## config.mk

```make
export PLATFORM = asap7
export DESIGN_NAME = vram_fetch_arbiter
export DESIGN_NICKNAME = d
export VERILOG_FILES = /design/src/rtl/vram_fetch_arbiter.sv
export SDC_FILE = /design/constraint.sdc
export NUM_CORES = 1
export LEC_CHECK = 0
export BUFFER_PORTS_ARGS = -buffer_cell BUFx4_ASAP7_75t_R
export CORE_UTILIZATION = 52
export CORNER = WC
export CTS_CLUSTER_DIAMETER = 10
export DETAILED_ROUTE_END_ITERATION = 12
export MAX_ROUTING_LAYER = M5
export PLACE_DENSITY_LB_ADDON = 0.05
export SETUP_SLACK_MARGIN = 30.0
export SLEW_MARGIN = 20
export SYNTH_ARGS = -nofsm -noshare
export SYNTH_HDL_FRONTEND = slang
export SYNTH_SLANG_ARGS = --single-unit
```

## constraint.sdc

```tcl
# times in ps, capacitances in fF
create_clock -name clk_sys -period 1410 [get_ports clk_sys]
set_input_delay 141 -clock clk_sys [delete_from_list [all_inputs] [get_ports clk_sys]]
set_output_delay 141 -clock clk_sys [all_outputs]
set_load 1 [all_outputs]
```

## src/rtl/vram_fetch_arbiter.sv

```systemverilog
// vram_fetch_arbiter: shares one 16-bit memory port between paired video fetches (priority) and CPU accesses.
module vram_fetch_arbiter #(
  parameter int AW       = 19,
  parameter int MAX_WAIT = 6
) (
  input  logic          clk_sys,
  input  logic          reset,
  input  logic          fetch_en,
  input  logic [AW-1:0] vram_addr1,
  input  logic [AW-1:0] vram_addr2,
  output logic [15:0]   vram_dout1,
  output logic [15:0]   vram_dout2,
  output logic          vram_valid,
  input  logic          cpu_req,
  input  logic          cpu_we,
  input  logic [1:0]    cpu_be,
  input  logic [AW-1:0] cpu_addr,
  input  logic [15:0]   cpu_din,
  output logic [15:0]   cpu_dout,
  output logic          cpu_ack,
  output logic          mem_req,
  output logic          mem_we,
  output logic [1:0]    mem_be,
  output logic [AW-1:0] mem_addr,
  output logic [15:0]   mem_din,
  input  logic [15:0]   mem_dout,
  input  logic          mem_ack,
  output logic          timeout
);
  typedef enum logic [1:0] {IDLE, V1, V2, CPU} state_t;
  localparam int WW = $clog2(MAX_WAIT + 2);
  localparam logic [WW-1:0] WMAX = WW'(MAX_WAIT);
  localparam logic [WW-1:0] WSAT = WW'(MAX_WAIT + 1);
  state_t state_q, state_d;
  logic [2*AW-1:0] cur, last_q, last_d, pair_q, pair_d;
  logic chg, fire;
  logic pending_q, pending_d, stale_q, stale_d, req_q, req_d;
  logic valid_q, valid_d, ack_q, ack_d, timeout_q, timeout_d;
  logic [15:0] sh_q, sh_d, d1_q, d1_d, d2_q, d2_d, cdout_q, cdout_d, cdin_q, cdin_d;
  logic [AW-1:0] caddr_q, caddr_d;
  logic cwe_q, cwe_d;
  logic [1:0] cbe_q, cbe_d;
  logic [WW-1:0] wait_q, wait_d;
  always_comb begin
    cur       = {vram_addr1, vram_addr2};
    chg       = fetch_en && (cur != last_q);
    fire      = req_q && mem_ack;
    last_d    = chg ? cur : last_q;
    pending_d = fetch_en && (pending_q || chg);
    // a fetch whose pair moved on, or whose fetching was disabled, must not be published
    stale_d   = stale_q || ((state_q == V1 || state_q == V2) && (chg || !fetch_en));
    req_d     = (state_q != IDLE) && !fire;
    wait_d    = !req_q ? '0 : (wait_q == WSAT ? wait_q : wait_q + 1'b1);
    timeout_d = timeout_q || (wait_d > WMAX);
    state_d   = state_q;
    pair_d    = pair_q;
    sh_d      = sh_q;
    d1_d      = d1_q;
    d2_d      = d2_q;
    valid_d   = 1'b0;
    ack_d     = 1'b0;
    cdout_d   = cdout_q;
    caddr_d   = caddr_q;
    cwe_d     = cwe_q;
    cbe_d     = cbe_q;
    cdin_d    = cdin_q;
    case (state_q)
      IDLE: begin
        if (pending_d) begin
          state_d = V1;
          pair_d  = last_d;
          stale_d = 1'b0;
        end else if (cpu_req) begin
          state_d = CPU;
          caddr_d = cpu_addr;
          cwe_d   = cpu_we;
          cbe_d   = cpu_be;
          cdin_d  = cpu_din;
        end
      end
      V1: if (fire) begin
        sh_d    = mem_dout;
        state_d = stale_d ? IDLE : V2;
      end
      V2: if (fire) begin
        state_d = IDLE;
        if (!stale_d) begin
          d1_d      = sh_q;
          d2_d      = mem_dout;
          valid_d   = 1'b1;
          pending_d = 1'b0;
        end
      end
      default: if (fire) begin
        cdout_d = mem_dout;
        ack_d   = 1'b1;
        state_d = IDLE;
      end
    endcase
  end
  always_ff @(posedge clk_sys or posedge reset) begin
    if (reset) begin
      state_q   <= IDLE;
      last_q    <= '1;
      pair_q    <= '0;
      pending_q <= 1'b0;
      stale_q   <= 1'b0;
      req_q     <= 1'b0;
      valid_q   <= 1'b0;
      ack_q     <= 1'b0;
      timeout_q <= 1'b0;
      sh_q      <= '0;
      d1_q      <= '0;
      d2_q      <= '0;
      cdout_q   <= '0;
      cdin_q    <= '0;
      caddr_q   <= '0;
      cwe_q     <= 1'b0;
      cbe_q     <= '0;
      wait_q    <= '0;
    end else begin
      state_q   <= state_d;
      last_q    <= last_d;
      pair_q    <= pair_d;
      pending_q <= pending_d;
      stale_q   <= stale_d;
      req_q     <= req_d;
      valid_q   <= valid_d;
      ack_q     <= ack_d;
      timeout_q <= timeout_d;
      sh_q      <= sh_d;
      d1_q      <= d1_d;
      d2_q      <= d2_d;
      cdout_q   <= cdout_d;
      cdin_q    <= cdin_d;
      caddr_q   <= caddr_d;
      cwe_q     <= cwe_d;
      cbe_q     <= cbe_d;
      wait_q    <= wait_d;
    end
  end
  assign vram_dout1 = d1_q;
  assign vram_dout2 = d2_q;
  assign vram_valid = valid_q;
  assign cpu_dout   = cdout_q;
  assign cpu_ack    = ack_q;
  assign mem_req    = req_q;
  assign timeout    = timeout_q;
  assign mem_addr   = state_q == V1 ? pair_q[2*AW-1:AW] : state_q == V2 ? pair_q[AW-1:0] :
                      state_q == CPU ? caddr_q : '0;
  assign mem_we     = (state_q == CPU) && cwe_q;
  assign mem_be     = state_q == CPU ? cbe_q : state_q == IDLE ? 2'b00 : 2'b11;
  assign mem_din    = state_q == CPU ? cdin_q : '0;
endmodule

```

==> results_tabular.tex, run 1 <==
\begin{tabular}{lr}
\hline
Metric & Value \\
\hline
\multicolumn{2}{l}{\textbf{Outcome}} \\
\quad Outcome & complete, no violations \\
\multicolumn{2}{l}{\textbf{Floorplan}} \\
\quad Num rows & 61 \\
\quad Die area & between 300 and 400 um\^{}2 \\
\quad Floorplan die width & 18.8 um \\
\quad Total core area & $\sim$270 um\^{}2 \\
\quad Die Y-Extent & 18.8 um \\
\quad Count of boundary I/O pins & 187 \\
\quad Initial cell density of the core & 53.1\% \\
\multicolumn{2}{l}{\textbf{Timing}} \\
\quad Final worst setup slack & slightly above 500 ps \\
\quad Unrepaired setup endpoints after global routing & false \\
\quad Worst Skew & 10.4 ps \\
\quad Total negative slack for setup checks & 0 ps \\
\quad Total count of hold-check failures in the final report & 0 \\
\quad Number of max-slew violations in the final report & 0 \\
\quad Slew headroom & 27.2\% \\
\quad Hold WS & 52.6 ps \\
\quad Worst Max-Slew Pin Slew & 233 ps \\
\quad Maximum frequency from static timing analysis & 1120 MHz \\
\quad Number of setup violations in the final report & 0 \\
\quad Portion of the clock cycle consumed by the worst path in the final layout & 63.4\% \\
\quad Post-layout minimum cycle time & 893 ps \\
\multicolumn{2}{l}{\textbf{Drt}} \\
\quad Violation count after the first detailed-route iteration & between 200 and 250 \\
\quad Via/cell ratio & 6.71 \\
\quad WL per Instance & 2.09 um \\
\quad Total routed wirelength & between 3000 and 4000 um \\
\quad Via total after detailed routing & 9785 \\
\quad Antenna-violating nets left & 0 \\
\quad Count of TritonRoute iterations in the first routing pass & 3 \\
\quad M3 layer wire length in the routed design & about 1500 um \\
\quad M4 wire length & 256 um \\
\quad DR DRC count & 0 \\
\quad M2 wire length & $\sim$1100 um \\
\multicolumn{2}{l}{\textbf{Clock network}} \\
\quad Clock net sink count & 189 \\
\quad Htree depth & 4 \\
\quad Number of buffers on the longest clock path & 2 \\
\quad Number of setup buffers added after CTS & 0 \\
\quad Post-cts gate resize count & 0 \\
\quad Clock-pin slew of the registers on the worst-case setup and hold paths & 30 ps \\
\quad Hold Buf Count CTS & 0 \\
\quad Clock tree from TritonCTS & done \\
\quad Source-to-sink clock delay at the later pin of the worst-skew pair & about 130 ps \\
\quad Number of buffers inserted during clock tree synthesis & 17 \\
\quad Clock Root Buffer & BUFx4 \\
\multicolumn{2}{l}{\textbf{Place}} \\
\quad Cell total after placement & around 1400 \\
\quad Worst slack at placement & around 630 ps \\
\quad Count of input and output buffers & 186 \\
\quad Final weighted congestion in routability-driven placement & 0.592 \\
\quad HPWL after detailed placement & 2220 um \\
\quad Instance area at placement & 173 um\^{}2 \\
\multicolumn{2}{l}{\textbf{Setup path}} \\
\quad Element type at the critical path end & primary output \\
\quad Critical-path cell list & BUFx2, INVx1, NAND2x1, BUFx2, OAI22x1, BUFx4 \\
\quad WP data arrival & 752 ps \\
\quad Worst reg2reg endpoint & sh\_q[2]\$\_DFFE\_PP0P\_ \\
\quad Type of origin of the critical path & flop \\
\quad End point of the critical path & mem\_addr[3] \\
\quad Slack of the worst reg-to-reg path & 634 ps \\
\quad Crit-path most repeated cell & BUFx2 \\
\quad Worst-case reg-to-reg path depth & 6 \\
\quad First element of the critical path & state\_q[0]\$\_DFFE\_PP0P\_ \\
\quad Highest cell delay on the worst timing path & approximately 140 ps \\
\quad Peak fanout along the critical path & 27 \\
\quad Cell with the biggest individual delay on the critical path & NAND2x1 \\
\quad Critical Path RT & 1269 ps \\
\quad Critical path class & flop to primary output \\
\quad Worst reg2reg path startpoint & state\_q[0]\$\_DFFE\_PP0P\_ \\
\multicolumn{2}{l}{\textbf{Logic synthesis}} \\
\quad Cell area after technology mapping & 146 um\^{}2 \\
\quad Post-synth top area share & about 49\% \\
\quad Share of synthesized area occupied by flip-flops and latches & 49.1\% \\
\quad Post-synthesis cell type count & 33 \\
\quad Largest area contributor in the netlist & DFFASRHQNx1 \\
\quad Post-synthesis register bit count & 189 \\
\quad Main combinational cell family by area after synthesis & compound AO/OA/AOI/OAI gates \\
\quad Xor-xnor portion of the synthesized cell area & under 10\% \\
\quad Compound-Gate Fraction of Synth Area & 24.2\% \\
\quad Average size of a mapped cell & 0.151 um\^{}2 \\
\quad Number of warnings reported in the yosys synthesis log & 1 \\
\quad Adder-cell share of the synthesized area & 0\% \\
\quad Cell count after synthesis & 964 \\
\quad Synth area leaders & DFFASRHQNx1 49\%, AO21x1 8.0\%, OA21x2 6.6\%, OA31x2 5.5\%, AND2x2 4.4\% \\
\quad Simple-Gate Fraction of Synth Area & 13.7\% \\
\multicolumn{2}{l}{\textbf{Power}} \\
\quad Leakage Power & 1840 nW \\
\quad Maximum vdd ir drop & 1.52 mV \\
\quad Pwr per Cell Area & 3030 nW/um\^{}2 \\
\quad Design Power & 550 uW \\
\multicolumn{2}{l}{\textbf{GRT}} \\
\quad Global-route wire length before repair & 4760 um \\
\quad Number of global-route vias before repair & 9016 \\
\quad Total GRT Usage & about 14\% \\
\quad Largest net degree at the start of global routing & 81 \\
\quad Global route total overflow & 0 \\
\multicolumn{2}{l}{\textbf{Cells and area}} \\
\quad Final design area excluding fillers & 181 um\^{}2 \\
\quad Fraction of layout instances using a drive strength above 1 & 39.3\% \\
\quad \# nets final & $\sim$1400 \\
\quad \# diodes & 0 \\
\quad Number of fill cells & 1489 \\
\quad Final core utilization & between 60\% and 70\% \\
\quad Layout overhead on the synthesized area & 24.3\% \\
\quad Most used cells in the layout excluding fill and tap cells & 189 x DFFASRHQNx1, 189 x TIEHIx1, 187 x BUFx4 \\
\quad Number of standard cells in the final layout excluding fillers & approximately 1500 \\
\multicolumn{2}{l}{\textbf{Hold path}} \\
\quad Class of the tightest hold or removal check & input pin to async pin \\
\multicolumn{2}{l}{\textbf{Flow run}} \\
\quad Maximum Capacitance Violations & 0 \\
\hline
\end{tabular}
-- flip-flops by register name, indices dropped and copies added (netlist names), 2 cells and up --
| name | cells |
|---|---|
| pair_q | 38 |
| state_q | 2 |
| sh_q | 16 |
| last_q | 38 |
| cdin_q | 16 |
| vram_dout1 | 16 |
| cbe_q | 2 |
| cpu_dout | 16 |
| wait_q | 3 |
| vram_dout2 | 16 |
| caddr_q | 19 |
-- critical path: cells and delay by family (launching register included) --
kind | cells | cell delay, ps
buffers and inverters | 4 | 365
AND/OR/NAND/NOR | 1 | 135
flip-flops | 1 | 81
AO/OA/AOI/OAI | 1 | 35
-- routing by layer --
| metal | up-vias | GRT usage [%] | share of wire [%] |
|---|---|---|---|
| M2 | 5422 | 25.2 | 37 |
| M6 | 0 | - | 0 |
| M4 | 130 | 2.62 | 8.4 |
| M3 | 580 | 21.7 | 50 |
| M7 | - | - | 0 |
| M5 | 0 | 3.24 | 4.2 |
| M1 | 3653 | - | - |
-- cell type report --
type	count	area, um^2	share of cell area, %
Clock buffer	22	4.17	2.30
Clock inverter	10	1.79	0.989
Tie cell	189	8.27	4.56
Multi-Input combinational cell	579	63.3	34.9
Inverter	136	6.02	3.32
Timing Repair Buffer	212	22.6	12.5
Tap cell	122	3.56	1.96
Sequential cell	189	71.6	39.5
-- cells in the mapped netlist --
library cell,n
OAI22x1,18
AND4x1,7
OR5x1,1
AND3x1,20
OR2x2,37
TIEHIx1,1
AO22x1,2
AO21x1,133
BUFx3,11
BUFx2,45
OA211x2,1
XNOR2x1,16
OR4x1,8
NAND3x1,1
OA31x2,37
XNOR2x2,10
OA21x2,95
DFFASRHQNx1,189
NOR2x1,43
AOI21x1,20
OR3x1,1
OA22x2,1
AND4x2,1
INVx1,136
AO31x2,1
AND5x1,2
NAND2x2,2
NOR3x1,1
AND2x2,73
AO221x1,1
BUFx12f,3
NAND2x1,24
XOR2x2,23
-- cell families (layout without fill, tap and decap cells) --
group	count (synthesis)	count (layout)
AOI/OAI and AO/OA	309	309
and+or+nand+nor	221	221
buffers and inverters	195	380
DFF	189	189
xor gates and xnor gates	49	49
other	1	189
-- power by group --
group / internal [mW] / switching [mW] / leakage (nW)
combinational: 0.145 / 0.102 / 1260
sequential: 0.176 / 0.0249 / 478
clock: 0.0518 / 0.0490 / 105
-- worst min-delay path by stage --
| stage | to | cells past startpoint |
|---|---|---|
| after floorplan | vram_dout1[10]$_DFFE_PP0P_ | 1 |
| after global placement | vram_dout1[0]$_DFFE_PP0P_ | 1 |
| after detailed placement | vram_dout1[4]$_DFFE_PP0P_ | 1 |
| after CTS | caddr_q[5]$_DFFE_PP0P_ | 2 |
| after global routing | cdin_q[8]$_DFFE_PP0P_ | 2 |
| final | pair_q[13]$_DFFE_PP0P_ | 2 |
(Power assumes the default switching activity.)
==> run 2: changes to the inputs <==
--- a/config.mk
+++ b/config.mk
@@ -5,8 +5,9 @@
 export SDC_FILE = /design/constraint.sdc
 export NUM_CORES = 1
 export LEC_CHECK = 0
+export ABC_AREA = 1
 export BUFFER_PORTS_ARGS = -buffer_cell BUFx4_ASAP7_75t_R
-export CORE_UTILIZATION = 52
+export CORE_UTILIZATION = 57
 export CORNER = WC
 export CTS_CLUSTER_DIAMETER = 10
 export DETAILED_ROUTE_END_ITERATION = 12
==> constraint.sdc (replaced) <==
# times in ps, capacitances in fF
create_clock -name clk_sys -period 900 [get_ports clk_sys]
set_input_delay 90 -clock clk_sys [delete_from_list [all_inputs] [get_ports clk_sys]]
set_output_delay 90 -clock clk_sys [all_outputs]
set_load 1 [all_outputs]
==> results_tabular.tex, run 2 <==
\begin{tabular}{lr}
\hline
Metric & Value \\
\hline
\multicolumn{2}{l}{\textbf{Drt}} \\
\quad WL per Instance & 1.90 um (was 2.09 um) \\
\quad Total routed wirelength & 2810 um (was 3050 um) \\
\quad Via total after detailed routing & 9383 (was 9785) \\
\quad Count of TritonRoute iterations in the first routing pass & 3 (unchanged) \\
\quad Antenna-violating nets left & 0 (unchanged) \\
\quad Via/cell ratio & 6.34 (was 6.71) \\
\quad DR DRC count & 0 (unchanged) \\
\quad Violation count after the first detailed-route iteration & 209 (was 241) \\
\multicolumn{2}{l}{\textbf{Cells and area}} \\
\quad Fraction of layout instances using a drive strength above 1 & 30.2\% (was 39.3\%) \\
\quad Most used cells in the layout excluding fill and tap cells & 189 x DFFASRHQNx1, 189 x TIEHIx1, 187 x BUFx4 (unchanged) \\
\quad \# diodes & 0 (unchanged) \\
\quad Area of the multi-input gates & 59.9 um\^{}2 (was 63.3 um\^{}2) \\
\quad Layout overhead on the synthesized area & 27.3\% (was 24.3\%) \\
\quad Final core utilization & 73.4\% (was 66.0\%) \\
\quad Final design area excluding fillers & 181 um\^{}2 (about the same) \\
\quad Register area & 71.6 um\^{}2 (unchanged) \\
\quad Number of fill cells & 1250 (was 1489) \\
\quad Biggest regs & last\_q x38, pair\_q x38, caddr\_q x19 (unchanged) \\
\quad \# nets final & 1449 (was 1421) \\
\multicolumn{2}{l}{\textbf{Setup path}} \\
\quad Cell with the biggest individual delay on the critical path & BUFx2 (was NAND2x1) \\
\quad Slack of the worst reg-to-reg path & 242 ps (was 634 ps) \\
\quad CP bufs+invs & 3 (was 4) \\
\quad Worst-case reg-to-reg path depth & 11 (was 6) \\
\quad Critical-path cell list & NOR2x1, INVx2, BUFx2, NOR2x1, BUFx4 (was BUFx2, INVx1, NAND2x1, BUFx2, OAI22x1, BUFx4) \\
\quad WP data arrival & 628 ps (was 752 ps) \\
\quad Type of origin of the critical path & flop (unchanged) \\
\quad Element type at the critical path end & primary output (unchanged) \\
\quad First element of the critical path & state\_q[0]\$\_DFFE\_PP0P\_ (unchanged) \\
\quad Critical path depth in cells & 5 (was 6) \\
\quad Highest cell delay on the worst timing path & 120 ps (was 135 ps) \\
\quad Peak fanout along the critical path & 18 (was 27) \\
\quad Largest delay share family, worst path & buffers and inverters (unchanged) \\
\quad Worst reg2reg path startpoint & last\_q[33]\$\_DFF\_PP1\_ (was state\_q[0]\$\_DFFE\_PP0P\_) \\
\quad Worst reg2reg endpoint & cdin\_q[3]\$\_DFFE\_PP0P\_ (was sh\_q[2]\$\_DFFE\_PP0P\_) \\
\quad Critical path class & flop to primary output (unchanged) \\
\quad Critical Path RT & 810 ps (was 1269 ps) \\
\quad End point of the critical path & mem\_din[5] (was mem\_addr[3]) \\
\quad Crit-path most repeated cell & NOR2x1 (was BUFx2) \\
\multicolumn{2}{l}{\textbf{Timing}} \\
\quad Slew headroom & 27.5\% (was 27.2\%) \\
\quad Final worst setup slack & 182 ps (was 517 ps) \\
\quad Number of max-slew violations in the final report & 0 (unchanged) \\
\quad Number of setup violations in the final report & 0 (unchanged) \\
\quad Worst Skew & 14.8 ps (was 10.4 ps) \\
\quad Total negative slack for setup checks & 0 ps (unchanged) \\
\quad Total count of hold-check failures in the final report & 0 (unchanged) \\
\quad Post-layout minimum cycle time & 718 ps \\
\quad Portion of the clock cycle consumed by the worst path in the final layout & approximately 80\% \\
\quad Worst Max-Slew Pin Slew & 232 ps (was 233 ps) \\
\quad Unrepaired setup endpoints after global routing & false (unchanged) \\
\quad Maximum frequency from static timing analysis & 1390 MHz \\
\multicolumn{2}{l}{\textbf{Clock network}} \\
\quad Number of setup buffers added after CTS & 0 (unchanged) \\
\quad Number of buffers inserted during clock tree synthesis & 17 (unchanged) \\
\quad Htree depth & 4 (unchanged) \\
\quad Number of buffers on the longest clock path & 2 (unchanged) \\
\quad Clock Root Buffer & BUFx4 (unchanged) \\
\quad Clock net sink count & 189 (unchanged) \\
\quad Source-to-sink clock delay at the later pin of the worst-skew pair & 132 ps (was 129 ps) \\
\quad Clock-pin slew of the registers on the worst-case setup and hold paths & 29 ps (was 30 ps) \\
\quad Clock tree from TritonCTS & done (unchanged) \\
\multicolumn{2}{l}{\textbf{Floorplan}} \\
\quad Floorplan die width & 17.8 um (was 18.8 um) \\
\quad Num rows & 58 (was 61) \\
\quad Total core area & 247 um\^{}2 (was 275 um\^{}2) \\
\quad Count of boundary I/O pins & 187 (unchanged) \\
\quad Die Y-Extent & 17.8 um (was 18.8 um) \\
\quad Initial cell density of the core & 57.6\% (was 53.1\%) \\
\quad Die area & 317 um\^{}2 (was 352 um\^{}2) \\
\multicolumn{2}{l}{\textbf{GRT}} \\
\quad Global-route wire length before repair & 4430 um (was 4760 um) \\
\quad Number of global-route vias before repair & 8641 (was 9016) \\
\quad Global route total overflow & 0 (unchanged) \\
\quad Largest net degree at the start of global routing & 72 (was 81) \\
\quad Total GRT Usage & 14.1\% (was 14.0\%) \\
\multicolumn{2}{l}{\textbf{Hold path}} \\
\quad Class of the tightest hold or removal check & input pin to async pin (unchanged) \\
\multicolumn{2}{l}{\textbf{Logic synthesis}} \\
\quad Cell count after synthesis & 935 (was 964) \\
\quad Most instantiated cells after synthesis & 189 x DFFASRHQNx1, 140 x INVx1, 135 x NAND2x1, 127 x OAI21x1, 87 x NOR2x1 (was 189 x DFFASRHQNx1, 136 x INVx1, 133 x AO21x1, 95 x OA21x2, 73 x AND2x2) \\
\quad Post-synthesis cell type count & 30 (was 33) \\
\quad Number of warnings reported in the yosys synthesis log & 1 (unchanged) \\
\quad Largest area contributor in the netlist & DFFASRHQNx1 (unchanged) \\
\quad Post-synthesis async set-or-reset flop share & 100\% (unchanged) \\
\quad Synth area leaders & DFFASRHQNx1 50\%, OAI21x1 10\%, NAND2x1 8.3\%, NOR2x1 5.3\%, INVx1 4.3\% (was DFFASRHQNx1 49\%, AO21x1 8.0\%, OA21x2 6.6\%, OA31x2 5.5\%, AND2x2 4.4\%) \\
\quad Most frequent cell after synthesis & DFFASRHQNx1 (unchanged) \\
\quad Top flip-flop cell by instance count after synthesis & DFFASRHQNx1 (unchanged) \\
\quad Post-synth top area share & 50.3\% (was 49.1\%) \\
\quad Post-synthesis register bit count & 189 (unchanged) \\
\quad Cell area after technology mapping & 142 um\^{}2 (was 146 um\^{}2) \\
\quad Average size of a mapped cell & 0.152 um\^{}2 (was 0.151 um\^{}2) \\
\quad Share of synthesized area occupied by flip-flops and latches & 50.3\% (was 49.1\%) \\
\multicolumn{2}{l}{\textbf{Power}} \\
\quad Combinational fraction of design power & 40.0\% (was 45.2\%) \\
\quad Switching power & 298 uW (was 176 uW) \\
\quad Pwr per Cell Area & 4560 nW/um\^{}2 (was 3030 nW/um\^{}2) \\
\quad Switching share of power & 36.1\% (was 32.1\%) \\
\quad Internal & 526 uW (was 372 uW) \\
\quad Part of the power in registers & 41.0\% (was 36.5\%) \\
\quad Clock group share of total power & 19.0\% (was 18.3\%) \\
\quad Leakage Power & 1750 nW (was 1840 nW) \\
\quad Design Power & 827 uW (was 550 uW) \\
\quad Maximum vdd ir drop & 2.00 mV (was 1.52 mV) \\
\multicolumn{2}{l}{\textbf{Place}} \\
\quad Worst slack at placement & 221 ps (was 627 ps) \\
\quad Final weighted congestion in routability-driven placement & 0.608 (was 0.592) \\
\quad HPWL after detailed placement & 2090 um (was 2220 um) \\
\quad Instance area at placement & 170 um\^{}2 (was 173 um\^{}2) \\
\quad Count of input and output buffers & 186 (unchanged) \\
\multicolumn{2}{l}{\textbf{Flow run}} \\
\quad Maximum Capacitance Violations & 0 (unchanged) \\
\multicolumn{2}{l}{\textbf{Outcome}} \\
\quad Outcome & complete, no violations (unchanged) \\
\hline
\end{tabular}
==> run 2: changes by cell type in the layout (fill, tap and decap cells not counted), sizes merged, moves of 17 or more <==
| cell | delta |
|---|---|
| OAI21 | +127 |
| NAND2 | +124 |
| AO21 | -76 |
| AND2 | -62 |
| OA21 | -56 |
| NOR2 | +46 |
| BUF | +38 |
| OA31 | -37 |
| OR2 | -35 |
| AND3 | -20 |
| AOI21 | -17 |
==> run 2: cell families (layout without fill, tap and decap cells) <==
logic type | count (synthesis) | in the layout | synth area share (%)
xor+xnor | 54 | 54 | 6.13
flops | 189 | 189 | 50.3
buf+inv | 187 | 429 | 7.55
other cells | 1 | 189 | 0.0307
compound gates | 246 | 246 | 19.0
simple gates | 258 | 258 | 17.0
==> run 2: final cells by class <==
type / count / area share [%]
Clock buffer: 18 / 1.97
Clock inverter: 14 / 1.91
Inverter: 143 / 3.56
Multi-Input combinational cell: 558 / 33.1
Sequential cell: 189 / 39.5
Tap cell: 116 / 1.87
Tie cell: 189 / 4.56
Timing Repair Buffer: 254 / 13.5
==> run 2: per-layer routing <==
layer  GRT usage (%)  routed length [um]  vias to the layer above
M4              3.08                 277                      112
M7                 -                   0                        -
M2              27.2                1090                     5182
M6                 -                   0                        0
M3              20.6                1350                      550
M5              2.68                  96                        0
M1                 -                   -                     3539
==> run 2: worst min-delay path by stage <==
stage                                     from                          to  slack [ps]  cells after the start
floorplan           vram_dout2[10]$_DFFE_PP0P_  vram_dout2[10]$_DFFE_PP0P_          79                      1
global placement     vram_dout2[7]$_DFFE_PP0P_   vram_dout2[7]$_DFFE_PP0P_          82                      1
detailed placement  vram_dout2[15]$_DFFE_PP0P_  vram_dout2[15]$_DFFE_PP0P_          82                      1
CTS                                mem_dout[4]   vram_dout2[4]$_DFFE_PP0P_        0.02                      3
global route                      cpu_addr[14]     caddr_q[14]$_DFFE_PP0P_        0.06                      3
finish                                   reset           timeout$_DFF_PP0_           5                      2
==> run 2: power by group through the flow <==
stage | Clock [mW] | Sequential (mW) | Combinational [mW]
2_1_floorplan | 0 | 0.337 | 0.231
3_3_place_gp | 0 | 0.342 | 0.322
3_5_place_dp | 0 | 0.343 | 0.326
4_1_cts | 0.158 | 0.339 | 0.327
5_1_grt | 0.165 | 0.343 | 0.348
6_report | 0.157 | 0.339 | 0.330
==> run 2: timing repair <==
| item | 4_1_cts | 5_1_grt |
|---|---|---|
| endpoints found under the hold margin | 4 | 65 |
| resized for setup | 0 | 0 |
| hold buffers | 4 | 48 |
| setup endpoints to repair | 0 | 0 |
==> run 2: metrics by stage <==
step	hold slack, ps	instances
floorplan	78.9	1123
global placement	81.7	1395
detailed placement	81.8	1395
CTS	0.0237	1431
global route	0.0569	1481
finish	4.98	1481
==> run 3: changes to the inputs <==
--- a/config.mk
+++ b/config.mk
@@ -5,9 +5,9 @@
 export SDC_FILE = /design/constraint.sdc
 export NUM_CORES = 1
 export LEC_CHECK = 0
-export ABC_AREA = 1
+export ABC_AREA = 0
 export BUFFER_PORTS_ARGS = -buffer_cell BUFx4_ASAP7_75t_R
-export CORE_UTILIZATION = 57
+export CORE_UTILIZATION = 58
 export CORNER = WC
 export CTS_CLUSTER_DIAMETER = 10
 export DETAILED_ROUTE_END_ITERATION = 12
==> constraint.sdc (replaced) <==
# times in ps, capacitances in fF
create_clock -name clk_sys -period 695 [get_ports clk_sys]
set_input_delay 69.5 -clock clk_sys [delete_from_list [all_inputs] [get_ports clk_sys]]
set_output_delay 69.5 -clock clk_sys [all_outputs]
set_load 1 [all_outputs]
==> results_tabular.tex, run 3 (synthesized netlist as in run 1, its figures left out) <==
\begin{tabular}{lr}
\hline
Metric & Value \\
\hline
\multicolumn{2}{l}{\textbf{Clock network}} \\
\quad Clock tree from TritonCTS & done (unchanged) \\
\quad Htree depth & 4 (unchanged) \\
\quad Number of setup buffers added after CTS & 0 (unchanged) \\
\quad Source-to-sink clock delay at the later pin of the worst-skew pair & 130 ps (was 132 ps) \\
\quad Clock Root Buffer & BUFx4 (unchanged) \\
\quad Clock-pin slew of the registers on the worst-case setup and hold paths & 30 ps (was 29 ps) \\
\quad Number of buffers inserted during clock tree synthesis & 17 (unchanged) \\
\quad Number of buffers on the longest clock path & 2 (unchanged) \\
\quad Clock net sink count & 189 (unchanged) \\
\multicolumn{2}{l}{\textbf{Timing}} \\
\quad Number of setup violations in the final report & 0 (unchanged) \\
\quad Worst Max-Slew Pin Slew & 237 ps (was 232 ps) \\
\quad Portion of the clock cycle consumed by the worst path in the final layout & 90.5\% \\
\quad Slew headroom & 26.0\% (was 27.5\%) \\
\quad Total negative slack for setup checks & 0 ps (unchanged) \\
\quad Worst Skew & 12.0 ps (was 14.8 ps) \\
\quad Post-layout minimum cycle time & about 630 ps \\
\quad Unrepaired setup endpoints after global routing & false (unchanged) \\
\quad Total count of hold-check failures in the final report & 0 (unchanged) \\
\quad Number of max-slew violations in the final report & 0 (unchanged) \\
\quad Maximum frequency from static timing analysis & about 1600 MHz \\
\multicolumn{2}{l}{\textbf{Drt}} \\
\quad Count of TritonRoute iterations in the first routing pass & 3 (unchanged) \\
\quad Violation count after the first detailed-route iteration & 208 (was 209) \\
\quad Via total after detailed routing & 10063 (was 9383) \\
\quad DR DRC count & 0 (unchanged) \\
\quad Total routed wirelength & 3030 um (was 2810 um) \\
\quad Antenna-violating nets left & 0 (unchanged) \\
\quad WL per Instance & 2.01 um (was 1.90 um) \\
\quad Via/cell ratio & 6.67 (was 6.34) \\
\multicolumn{2}{l}{\textbf{Setup path}} \\
\quad Largest delay share family, worst path & buffers and inverters (unchanged) \\
\quad Critical Path RT & 626 ps (was 810 ps) \\
\quad CP bufs+invs & 3 (unchanged) \\
\quad Type of origin of the critical path & flop (unchanged) \\
\quad Element type at the critical path end & primary output (unchanged) \\
\quad Peak fanout along the critical path & 22 (was 18) \\
\quad Cell with the biggest individual delay on the critical path & DFFASRHQNx1 (was BUFx2) \\
\quad Highest cell delay on the worst timing path & 115 ps (was 120 ps) \\
\quad Critical-path cell list & BUFx3, NAND2x1, BUFx2, OAI22x1, BUFx4 (was NOR2x1, INVx2, BUFx2, NOR2x1, BUFx4) \\
\quad WP data arrival & 559 ps (was 628 ps) \\
\quad Critical path class & flop to primary output (unchanged) \\
\multicolumn{2}{l}{\textbf{Floorplan}} \\
\quad Floorplan die width & 17.9 um (was 17.8 um) \\
\quad Initial cell density of the core & 58.9\% (was 57.6\%) \\
\quad Die area & 319 um\^{}2 (was 317 um\^{}2) \\
\quad Num rows & 58 (unchanged) \\
\quad Count of boundary I/O pins & 187 (unchanged) \\
\quad Total core area & 248 um\^{}2 (was 247 um\^{}2) \\
\quad Die Y-Extent & 17.9 um (was 17.8 um) \\
\multicolumn{2}{l}{\textbf{GRT}} \\
\quad Number of global-route vias before repair & 9454 (was 8641) \\
\quad Global route total overflow & 0 (unchanged) \\
\quad Largest net degree at the start of global routing & 68 (was 72) \\
\quad Total GRT Usage & 15.1\% (was 14.1\%) \\
\quad Global-route wire length before repair & 4810 um (was 4430 um) \\
\multicolumn{2}{l}{\textbf{Place}} \\
\quad Final weighted congestion in routability-driven placement & 0.601 (was 0.608) \\
\quad Instance area at placement & 174 um\^{}2 (was 170 um\^{}2) \\
\quad Count of input and output buffers & 186 (unchanged) \\
\quad HPWL after detailed placement & 2190 um (was 2090 um) \\
\multicolumn{2}{l}{\textbf{Power}} \\
\quad Pwr per Cell Area & 6040 nW/um\^{}2 (was 4560 nW/um\^{}2) \\
\quad Maximum vdd ir drop & 2.85 mV (was 2.00 mV) \\
\quad Leakage Power & 1870 nW (was 1750 nW) \\
\multicolumn{2}{l}{\textbf{Cells and area}} \\
\quad Final design area excluding fillers & 185 um\^{}2 (was 181 um\^{}2) \\
\quad Fraction of layout instances using a drive strength above 1 & 41.8\% (was 30.2\%) \\
\quad Biggest regs & last\_q x38, pair\_q x38, caddr\_q x19 (unchanged) \\
\quad Most used cells in the layout excluding fill and tap cells & 189 x DFFASRHQNx1, 189 x TIEHIx1, 187 x BUFx4 (unchanged) \\
\quad Layout overhead on the synthesized area & 26.7\% (was 27.3\%) \\
\quad Number of fill cells & 1281 (was 1250) \\
\quad \# diodes & 0 (unchanged) \\
\quad \# nets final & 1477 (was 1449) \\
\multicolumn{2}{l}{\textbf{Flow run}} \\
\quad Maximum Capacitance Violations & 0 (unchanged) \\
\multicolumn{2}{l}{\textbf{Outcome}} \\
\quad Outcome & complete, no violations (unchanged) \\
\multicolumn{2}{l}{\textbf{Hold path}} \\
\quad Class of the tightest hold or removal check & input pin to flop (was input pin to async pin) \\
\hline
\end{tabular}
-- run 3: cell count changes in the layout (fill, tap and decap cells not counted), moves of 14 or more --
cell	previous run	this run
OA21x2	39	95
AOI21x1	3	20
AND3x1	0	20
OAI21x1	127	0
OR2x2	2	37
NAND2x1	135	24
NOR2x1	87	43
OA31x2	0	37
XNOR2x2	30	10
AND2x2	11	73
AO21x1	56	133
BUFx2	57	71
-- run 3: per-stage QoR --
step / total power [mW] / setup WS, ps / instances / util (%) / hold slack (ps)
after detailed placement: 0.907 / 122 / 1416 / 70.1 / 84.9
after global routing: 1.16 / 36.4 / 1509 / 74.7 / 3.76
after CTS: 1.12 / 65.4 / 1507 / 74.6 / 0.992
after global placement: 0.902 / 123 / 1416 / 70.1 / 84.1
after floorplan: 0.785 / 193 / 1152 / - / 80.9
final: 1.12 / 66.3 / 1509 / 74.7 / 9.35
-- run 3: worst paths after layout --
path                                      startpoint                   endpoint  slack (ps)  cells after the start
min                                      cpu_din[12]     cdin_q[12]$_DFFE_PP0P_           9                      3
max                           state_q[1]$_DFFE_PP0P_               mem_addr[15]          66                      5
min reg2reg                vram_dout1[5]$_DFFE_PP0P_  vram_dout1[5]$_DFFE_PP0P_          83                      1
min in group asynchronous                      reset      cdin_q[2]$_DFFE_PP0P_          24                      4
max reg2reg                     last_q[12]$_DFF_PP1_     caddr_q[3]$_DFFE_PP0P_         104                      7
max in group asynchronous                      reset        last_q[5]$_DFF_PP1_         452                      5
-- run 3: routing by layer --
metal	up-vias	global-route usage, %	routed length, um
M1	3761	-	-
M2	5577	26.5	1090
M3	603	24.7	1580
M4	122	2.54	259
M5	0	2.98	107
M6	0	-	0
M7	-	-	0
-- run 3: final cells by class --
cell class	instances	area [um^2]	share of cell area [%]
tap	116	3.38	1.83
inverter	136	6.05	3.27
tie	189	8.27	4.47
sequential	189	71.6	38.7
clock buffer	17	3.37	1.82
timing repair buffer	268	25.4	13.7
multi-input combinational	579	63.3	34.2
clock inverter	15	3.62	1.95
-- run 3: report_power, final --
| part | internal [mW] | switching (mW) |
|---|---|---|
| sequential | 0.356 | 0.0531 |
| clock | 0.0962 | 0.114 |
| combinational | 0.292 | 0.205 |
| total | 0.744 | 0.372 |
-- run 3: tightest hold or removal path: stages --
cell	delay [ps]
BUFx2	23
BUFx4	37
OA21x2	35
-- run 3: repair_timing --
action / in CTS / in global routing
resized for setup: 0 / 0
hold buffers: 59 / 2
endpoints found under the hold margin: 135 / 3
